**src/rtl/seq_mem_d2_drain.sv**
```systemverilog
// Drain engine for a seq_mem_d2: walks the array row-major over the sequential read
// port and streams words through a 2-entry valid/ready buffer. Option: SEQ_MEM_DRAIN_TIMEOUT_EN.
module seq_mem_d2_drain #(
    parameter int D0_SIZE     = 8,
    parameter int D1_SIZE     = 8,
    parameter int D0_IDX_SIZE = 4,
    parameter int D1_IDX_SIZE = 4,
    parameter int WIDTH       = 32,
    parameter int TIMEOUT     = 16
) (
    input  logic                   clk,
    input  logic                   reset,
    input  logic                   go,
    output logic                   done,
    output logic [D0_IDX_SIZE-1:0] mem_addr0,
    output logic [D1_IDX_SIZE-1:0] mem_addr1,
    output logic                   mem_read_en,
    input  logic [WIDTH-1:0]       mem_read_data,
    input  logic                   mem_read_done,
    output logic                   out_valid,
    input  logic                   out_ready,
    output logic [WIDTH-1:0]       out_data,
    output logic                   out_last
`ifdef SEQ_MEM_DRAIN_TIMEOUT_EN
    ,
    output logic                   err
`endif
);

    if (D0_SIZE < 1 || D1_SIZE < 1 || TIMEOUT < 1) begin : g_param_chk
        $error("seq_mem_d2_drain: D0_SIZE, D1_SIZE and TIMEOUT must be >= 1");
    end

    localparam logic [D0_IDX_SIZE-1:0] LAST_ROW = D0_IDX_SIZE'(D0_SIZE - 1);
    localparam logic [D1_IDX_SIZE-1:0] LAST_COL = D1_IDX_SIZE'(D1_SIZE - 1);

    typedef enum logic [1:0] {S_IDLE, S_RUN, S_FLUSH, S_DONE} state_t;

    state_t                   r_state, w_state_nxt;
    logic [D0_IDX_SIZE-1:0]   r_row;
    logic [D1_IDX_SIZE-1:0]   r_col;
    logic                     r_pending;
    logic                     r_pend_last;
    logic [1:0]               r_count;
    logic [1:0][WIDTH-1:0]    r_data;
    logic [1:0]               r_last;
    logic                     r_rd, r_wr;

    logic                     w_pop, w_push, w_issue, w_room, w_fin_addr, w_tmo;
    logic [1:0]               w_cnt_nxt;

    assign out_valid  = (r_count != 2'd0);
    assign out_data   = r_data[r_rd];
    assign out_last   = r_last[r_rd];
    assign mem_addr0  = r_row;
    assign mem_addr1  = r_col;
    assign mem_read_en = w_issue;

    assign w_pop      = out_valid & out_ready;
    assign w_push     = mem_read_done & r_pending & ((r_state == S_RUN) | (r_state == S_FLUSH));
    assign w_fin_addr = (r_row == LAST_ROW) && (r_col == LAST_COL);
    assign w_cnt_nxt  = r_count + {1'b0, w_push} - {1'b0, w_pop};
    // Room counts the in-flight read as occupied so its word always has a slot.
    assign w_room     = ({1'b0, r_count} + {2'b00, r_pending}) < (3'd2 + {2'b00, w_pop});

    always_ff @(posedge clk or posedge reset) begin
        if (reset) r_state <= S_IDLE;
        else       r_state <= w_state_nxt;
    end

    always_comb begin
        w_state_nxt = r_state;
        w_issue     = 1'b0;
        done        = 1'b0;
        unique case (r_state)
            S_IDLE: if (go) w_state_nxt = S_RUN;
            S_RUN: begin
                w_issue = w_room && (!r_pending || mem_read_done);
                if (w_issue && w_fin_addr) w_state_nxt = S_FLUSH;
            end
            S_FLUSH: if (!(r_pending && !w_push) && w_cnt_nxt == 2'd0) w_state_nxt = S_DONE;
            S_DONE: begin
                done = go;
                if (!go) w_state_nxt = S_IDLE;
            end
            default: w_state_nxt = S_IDLE;
        endcase
        if (w_tmo) w_state_nxt = S_DONE;
    end

    always_ff @(posedge clk or posedge reset) begin
        if (reset) begin
            r_row       <= '0;
            r_col       <= '0;
            r_pending   <= 1'b0;
            r_pend_last <= 1'b0;
            r_count     <= 2'd0;
            r_data      <= '0;
            r_last      <= '0;
            r_rd        <= 1'b0;
            r_wr        <= 1'b0;
        end else if (r_state == S_IDLE && go) begin
            r_row     <= '0;
            r_col     <= '0;
            r_pending <= 1'b0;
            r_count   <= 2'd0;
            r_rd      <= 1'b0;
            r_wr      <= 1'b0;
        end else if (w_tmo) begin
            r_pending <= 1'b0;
            r_count   <= 2'd0;
            r_rd      <= 1'b0;
            r_wr      <= 1'b0;
        end else begin
            if (w_issue) begin
                r_pend_last <= w_fin_addr;
                // The pointer parks on the final element; IDLE reloads it.
                if (!w_fin_addr) begin
                    if (r_col == LAST_COL) begin
                        r_col <= '0;
                        r_row <= r_row + D0_IDX_SIZE'(1);
                    end else begin
                        r_col <= r_col + D1_IDX_SIZE'(1);
                    end
                end
            end
            r_pending <= w_issue | (r_pending & ~w_push);
            if (w_push) begin
                r_data[r_wr] <= mem_read_data;
                r_last[r_wr] <= r_pend_last;
                r_wr         <= ~r_wr;
            end
            if (w_pop) r_rd <= ~r_rd;
            r_count <= w_cnt_nxt;
        end
    end

`ifdef SEQ_MEM_DRAIN_TIMEOUT_EN
    localparam int TMO_W = $clog2(TIMEOUT + 1);

    logic [TMO_W-1:0] r_tmo_cnt;
    logic             r_err;

    // Fires on the TIMEOUT-th cycle of an unanswered read.
    assign w_tmo = r_pending && !mem_read_done && (r_tmo_cnt == TMO_W'(TIMEOUT - 1));
    assign err   = r_err;

    always_ff @(posedge clk or posedge reset) begin
        if (reset) begin
            r_tmo_cnt <= '0;
            r_err     <= 1'b0;
        end else begin
            if (!r_pending || mem_read_done) r_tmo_cnt <= '0;
            else                             r_tmo_cnt <= r_tmo_cnt + TMO_W'(1);
            if (w_tmo) r_err <= 1'b1;
        end
    end
`else
    assign w_tmo = 1'b0;
`endif

endmodule

```
**config.mk**
```make
export PLATFORM = ihp-sg13g2
export DESIGN_NAME = seq_mem_d2_drain
export DESIGN_NICKNAME = d
export VERILOG_FILES = /design/src/rtl/seq_mem_d2_drain.sv
export SDC_FILE = /design/constraint.sdc
export NUM_CORES = 1
export LEC_CHECK = 0
export ABC_AREA = 1
export BUFFER_PORTS_ARGS = -buffer_cell sg13g2_buf_2
export CAP_MARGIN = 20
export CORE_ASPECT_RATIO = 1.75
export CORE_MARGIN = 18
export CORE_UTILIZATION = 59
export CTS_CLUSTER_SIZE = 5
export DETAILED_ROUTE_END_ITERATION = 8
export PLACE_DENSITY = 0.95
export SYNTH_ARGS = -nofsm -noshare
export SYNTH_HDL_FRONTEND = slang
export SYNTH_SLANG_ARGS = --single-unit
```
**constraint.sdc**
```tcl
create_clock -name clk -period 2.9 [get_ports clk]
set_input_delay 0.435 -clock clk [delete_from_list [all_inputs] [get_ports clk]]
set_output_delay 0.435 -clock clk [all_outputs]
set_load 0.02 [all_outputs]
```
==> results of run 1 <==
[placed cells by master, fill, tap and decap left out]
cell type	count
inv_1	61
nand2_1	91
o21ai_1	70
dfrbpq_1	82
xor2_1	1
nor2b_1	4
buf_16	16
nor2_2	2
buf_1	36
inv_4	2
a21oi_2	1
a22oi_1	1
inv_2	2
mux2_1	32
nor2_1	17
nand2b_2	1
nand2b_1	1
nor3_1	7
nand2_2	7
xnor2_1	1
a21oi_1	10
buf_2	81
buf_8	1
nand3_1	5
and3_1	1
[per-stage QoR]
step,hold slack (ns),power [W]
2_1_floorplan,0.2679,0.003318
3_3_place_gp,0.2735,0.003735
3_5_place_dp,0.2848,0.003825
4_1_cts,0.2924,0.005056
5_1_grt,0.2928,0.005267
6_report,0.2950,0.005032
[routing by layer]
metal,track usage,vias to the layer above,part of all wire,wire (µm)
Metal2,0.2818,1454,0.63,8458
Metal1,-,1621,-,-
Metal4,0.001372,0,0.039,521
Metal3,0.1042,91,0.33,4465
Metal5,0,-,0,0
[worst paths after layout]
kind / start / end / slack, ns / depth (start not counted)
worst max-delay path: r_rd / out_data[6] / 0.88 / 7
worst min-delay path: r_pend_last / r_last[0] / 0.29 / 2
worst max register to register: r_state[0] / r_data[61] / 1.34 / 6
worst min register to register: r_pend_last / r_last[0] / 0.29 / 2
max in group asynchronous: reset / r_data[19] / 1.69 / 5
min in group asynchronous: reset / r_data[3] / 0.47 / 2
[worst max-delay path, stage by stage, from the launching register on]
cell      delay, ns
dfrbpq_1       0.25
buf_2          0.16
buf_1          0.18
buf_1          0.19
buf_1          0.20
nand2_1        0.11
o21ai_1        0.07
buf_2          0.14
[power breakdown]
group,internal [W],switching [W]
registers,0.00224,0.000163
clock network,0.000839,0.000362
logic,0.000564,0.000868
[final cells by class]
| class | count | share of cell area |
|---|---|---|
| repair buffers | 117 | 0.1164 |
| flip-flops and latches | 82 | 0.4696 |
| clock buffers | 17 | 0.08759 |
| multi-input cells | 252 | 0.2834 |
| inverters | 51 | 0.03415 |
| clock inverters | 14 | 0.008908 |
[flip-flops by register name, summed over array words and instances (netlist names)]
| register | cells |
|---|---|
| r_data | 64 |
| mem_addr0 | 4 |
| mem_addr1 | 4 |
| r_count | 2 |
| r_last | 2 |
| r_state | 2 |
| r_pend_last | 1 |
| r_pending | 1 |
| r_rd | 1 |
| r_wr | 1 |
[cells by family (layout without fill, tap and decap cells)]
logic type	after synthesis	in the layout	synth area share
compound gates	82	82	0.1078
xor+xnor	2	2	0.004167
buf+inv	70	199	0.07552
flops	82	82	0.5766
mux	32	32	0.08333
simple gates	136	136	0.1526
==> results.md, run 1 <==
- Status: finished with violations
- Failing checks: fanout limit
- Worst skew pair latency: roughly 0.29 ns
- Starting density of the core: 0.6105
- Tap cells: 0
- Max Clock Freq: around 0.5 GHz
- Clk slew on worst S/H paths: 0.03 ns
- Startpoint Class: flop
- Worst ir drop on vdd: ~0.0045 V
- Pre-CTS WS: ~1.1 ns
- Main synth FF type: dfrbpq_1
- Worst Clk Skew: ~0.0051 ns
- DRC: 0
- Seq/Total Area, Yosys: 0.5766
- Worst setup slack after layout: slightly below 0.9 ns
- # fillers: 472
- Io pins: 81
- Post-CTS Hold Fix Bufs: 0
- Initial DRC Count: 270
- GPL Wtd Cong: 0.4904
- CTS root buffer: buf_8
- Max Transition Viols Final: 0
- First-pass GRT wire length: slightly above 20000 µm
- Max-Slew Margin vs Limit: 0.8992
- Final wirelength: roughly 13000 µm
- # diodes: 0
- Max Root-Sink Buffers: 2
- Most common cell in the netlist: nand2_1
- Post-route clock period utilization: 0.6960
- CP Max Fanout: 8
- Avg Cell Area, Syn: roughly 17 µm²
- Avg WL per Cell: ~25 µm
- Max-fanout violation count: 1
- Count of different cell masters after synthesis: 25
- Initial antenna violation count: 0
- YS warnings: 1
- Core area: between 0.01 and 0.015 mm²
- Yosys top cell area share: 0.5766
- Drt first pass iters: 4
- GRT Overall Usage: 0.09047
- Minimum clock period: just over 2 ns
- Area after DPL: about 0.0077 mm²
- Worst setup path class: reg2out
- Top area cells in the synthesized netlist: dfrbpq_1 (58%), nand2_1 (9.5%), o21ai_1 (9.1%)
- TNS Setup: 0 ns
- HP Class: reg2reg
- Slew @ Worst Pin: 0.2528 ns
- CTS Sinks: approximately 80
- Final ANT Viol Nets: 0
- Post-CTS sizing: 0
- CP required: 2.47 ns
- Setup bufs post-CTS: 0
- Post-Syn Area: approximately 0.0070 mm²
- TritonCTS clock tree: built
- Layout area overhead: 22.79%
- Number of H-tree levels: 4
- Die Width: roughly 120 µm
- Ratio of cells with drive above 1 in the final layout: 0.2120
- Final instance area: 0.008555 mm²
- Syn Nets: 441
- Sequential cell area: between 0.004 and 0.005 mm²
- Max-Cap Viols: 0
- HPWL after DPL: around 10000 µm
- Cell taking the most area after synthesis: dfrbpq_1
- RSZ-0062 raised after global routing: false
- Via/cell ratio: 5.940
- Final nets: approximately 560
- Cts bufs inserted: 17
- Rows: 37
- Die Area: 0.02124 mm²
- Synth Instances: 404
- Final setup vio count: 0
- Largest net degree at the start of global routing: 17
- Multi-input logic area: 0.002424 mm²
- Yosys reg bits: slightly above 80
- Global route overflow: 0
- Total placed cells including tap cells: between 500 and 600
- Number of global-route vias before repair: between 3000 and 4000
- Vias post-DR: ~3200
- Worst path arrival time: 1.58 ns
- Leakage: roughly 250 nW
- Power Density: just under 600 mW/mm²
- Input/output buffers: 80
- Post-synth top cells: nand2_1 (91), dfrbpq_1 (82), o21ai_1 (70)
- Post-Layout Cell Count: approximately 530
- Final Hold Violating Endpoints: 0
- DIE HEIGHT: approximately 180 µm
- Post-Route Utilization: 0.7496
- Crit end category: output port
No activity file was read; power rests on OpenSTA's default activity.
==> run 2: changes to the inputs <==
--- a/config.mk
+++ b/config.mk
@@ -10,10 +10,10 @@
 export CAP_MARGIN = 20
 export CORE_ASPECT_RATIO = 1.75
 export CORE_MARGIN = 18
-export CORE_UTILIZATION = 59
+export CORE_UTILIZATION = 50
 export CTS_CLUSTER_SIZE = 5
 export DETAILED_ROUTE_END_ITERATION = 8
-export PLACE_DENSITY = 0.95
+export PLACE_DENSITY = 0.88
 export SYNTH_ARGS = -nofsm -noshare
 export SYNTH_HDL_FRONTEND = slang
 export SYNTH_SLANG_ARGS = --single-unit
==> constraint.sdc (replaced) <==
create_clock -name clk -period 1.8 [get_ports clk]
set_input_delay 0.27 -clock clk [delete_from_list [all_inputs] [get_ports clk]]
set_output_delay 0.27 -clock clk [all_outputs]
set_load 0.02 [all_outputs]
==> run 2 against run 1 <==
  * The flow still finishes with violations (fanout limit)
  * Global-route usage is 1.3 points lower
  * Sequential share of layout area is 0.25 points lower
  * Flip-flop and latch count stayed put
  * Routed wire length is 4.1% lower
  * Hold slack worse by 0.14 ns
  * Register-to-register slack worse by 0.93 ns
  * Final cell count is 0.75% higher
  * Via count is 3.1% lower
  * First-iteration DRC count is 28% lower
  * Setup slack worse by 0.71 ns
  * Largest cell class unchanged
==> results.md, run 2 (same netlist as run 1, synthesis figures left out) <==
- DIE HEIGHT: 192.2 µm
- Max layer used: Metal4
- R2r startpoint: r_state[0]
- Worst setup path class: reg2out
- Initial antenna violation count: 0
- First-pass GRT wire length: roughly 20000 µm
- Startpoint Class: flop
- Tap cells: 0
- Minimum clock period: approximately 1.6 ns
- Initial DRC Count: between 150 and 200
- Global route overflow: 0
- Post-CTS Hold Fix Bufs: 0
- Setup bufs post-CTS: 0
- Failing checks: fanout limit
- HP Class: in2reg
- Critical path, cell by cell: buf_1 -> buf_1 -> buf_1 -> nand2_1 -> o21ai_1 -> buf_2
- Crit end category: output port
- Max reg flops: 64
- Crit-path leading delay family: buffers and inverters
- Worst path arrival time: 1.36 ns
- CP required: between 1.5 and 2 ns
- Max Root-Sink Buffers: 2
- Wl on Metal2: between 7000 and 8000 µm
- Largest net degree at the start of global routing: 17
- RSZ-0062 raised after global routing: false
- Leakage: between 300 and 400 nW
- Hold path depth: 3
- Input/output buffers: 80
- Final Hold Violating Endpoints: 0
- Final wirelength: 12900 µm
- Io pins: 81
- Worst path depth: 6
- Power Density: between 900 and 1000 mW/mm²
- Most frequent CP cell: buf_1
- Via/cell ratio: around 5.7
- Drt first pass iters: 4
- Final nets: ~560
- Commonest cells after routing, fill and taps aside: nand2_1 (91), buf_2 (85), dfrbpq_1 (82), o21ai_1 (70), inv_1 (60)
- Routed wl Metal3: 4695 µm
- TNS Setup: 0 ns
- Clk slew on worst S/H paths: ~0.03 ns
- Hold Path Origin: mem_read_data[3]
- Largest Register: r_data
- Max Transition Viols Final: 0
- CTS root buffer: buf_8
- Number of H-tree levels: 4
- Die Area: ~0.024 mm²
- Worst ir drop on vdd: around 0.007 V
- Worst Clk Skew: between 0.007 and 0.008 ns
- GPL Wtd Cong: roughly 0.52
- # fillers: about 680
- Final setup vio count: 0
- Max-Cap Viols: 0
- # diodes: 0
- Final ANT Viol Nets: 0
- Slew @ Worst Pin: 0.2329 ns
- HPWL after DPL: about 10000 µm
- Die Width: approximately 130 µm
- Final hold slack: 0.1521 ns
- Worst skew pair latency: roughly 0.29 ns
- Max Clock Freq: a little over 0.6 GHz
- Cts bufs inserted: 17
- Status: finished with violations
- GRT Overall Usage: 0.07712
- Max-Slew Margin vs Limit: 0.9071
- Layout area overhead: 23.44%
- Post-route clock period utilization: 0.9061
- Core area: 0.01376 mm²
- Crit path from: r_rd
- Vias post-DR: 3069
- DRC: 0
- R2r worst-path depth: 6
- Max-fanout violation count: 1
- CP Max Fanout: 8
- Starting density of the core: 0.5063
- Metal4 routed WL: 545 µm
- CTS Sinks: about 80
- Buf+Inv Stages, Crit Path: 4
- Ratio of cells with drive above 1 in the final layout: 0.2216
- Most common cell after layout, fill and taps aside: nand2_1
- Crit-path slowest cell: dfrbpq_1
- Rows: between 40 and 50
- Post-CTS sizing: 0
- CP peak stage delay: around 0.26 ns
- Number of global-route vias before repair: between 3000 and 4000
- TritonCTS clock tree: built
- Avg WL per Cell: between 20 and 25 µm
run 2: routing by layer:
layer,track usage,vias up
Metal5,0,-
Metal4,0,0
Metal3,0.1013,95
Metal2,0.2232,1352
Metal1,-,1622
run 2: per-stage QoR:
stage	power (W)	setup slack (ns)	cell area, µm²	cells	util
floorplan	0.005339	0.6080	6969	404	-
global placement	0.006050	0.4420	7775	506	0.5649
detailed placement	0.006163	0.3948	7775	506	0.5649
CTS	0.008140	0.1664	8600	537	0.6249
global route	0.008480	0.03897	8600	537	0.6249
finish	0.008082	0.1691	8600	537	0.6249
run 2: area by class of cell:
| class | instances | area [µm²] | area share |
|---|---|---|---|
| Multi-Input combinational cell | 252 | 2424 | 0.2819 |
| Clock buffer | 17 | 749.3 | 0.08713 |
| Sequential cell | 82 | 4017 | 0.4671 |
| Timing Repair Buffer | 121 | 1040 | 0.1209 |
| Inverter | 51 | 293.9 | 0.03418 |
| Clock inverter | 14 | 76.20 | 0.008861 |
run 2: final timing paths:
check	end	slack [ns]
setup / recovery	out_data[8]	0.17
hold / removal	r_data[3]	0.15
setup reg to reg	r_data[53]	0.41
hold reg to reg	mem_addr0[3]	0.29
max in group asynchronous	mem_addr0[2]	1.05
min in group asynchronous	r_count[1]	0.23
run 2: power by group:
group	switching, W	internal (W)	total [W]
clock	0.000589	0.00135	0.00194
sequential	0.000249	0.00360	0.00385
combinational	0.00136	0.000925	0.00229
run 2: tightest hold or removal path, delay by kind of cell:
| family | cells | cell delay, ns |
|---|---|---|
| AOI/OAI and AO/OA | 1 | 0.04 |
| buffers and inverters | 1 | 0.06 |
| and+or+nand+nor | 1 | 0.04 |
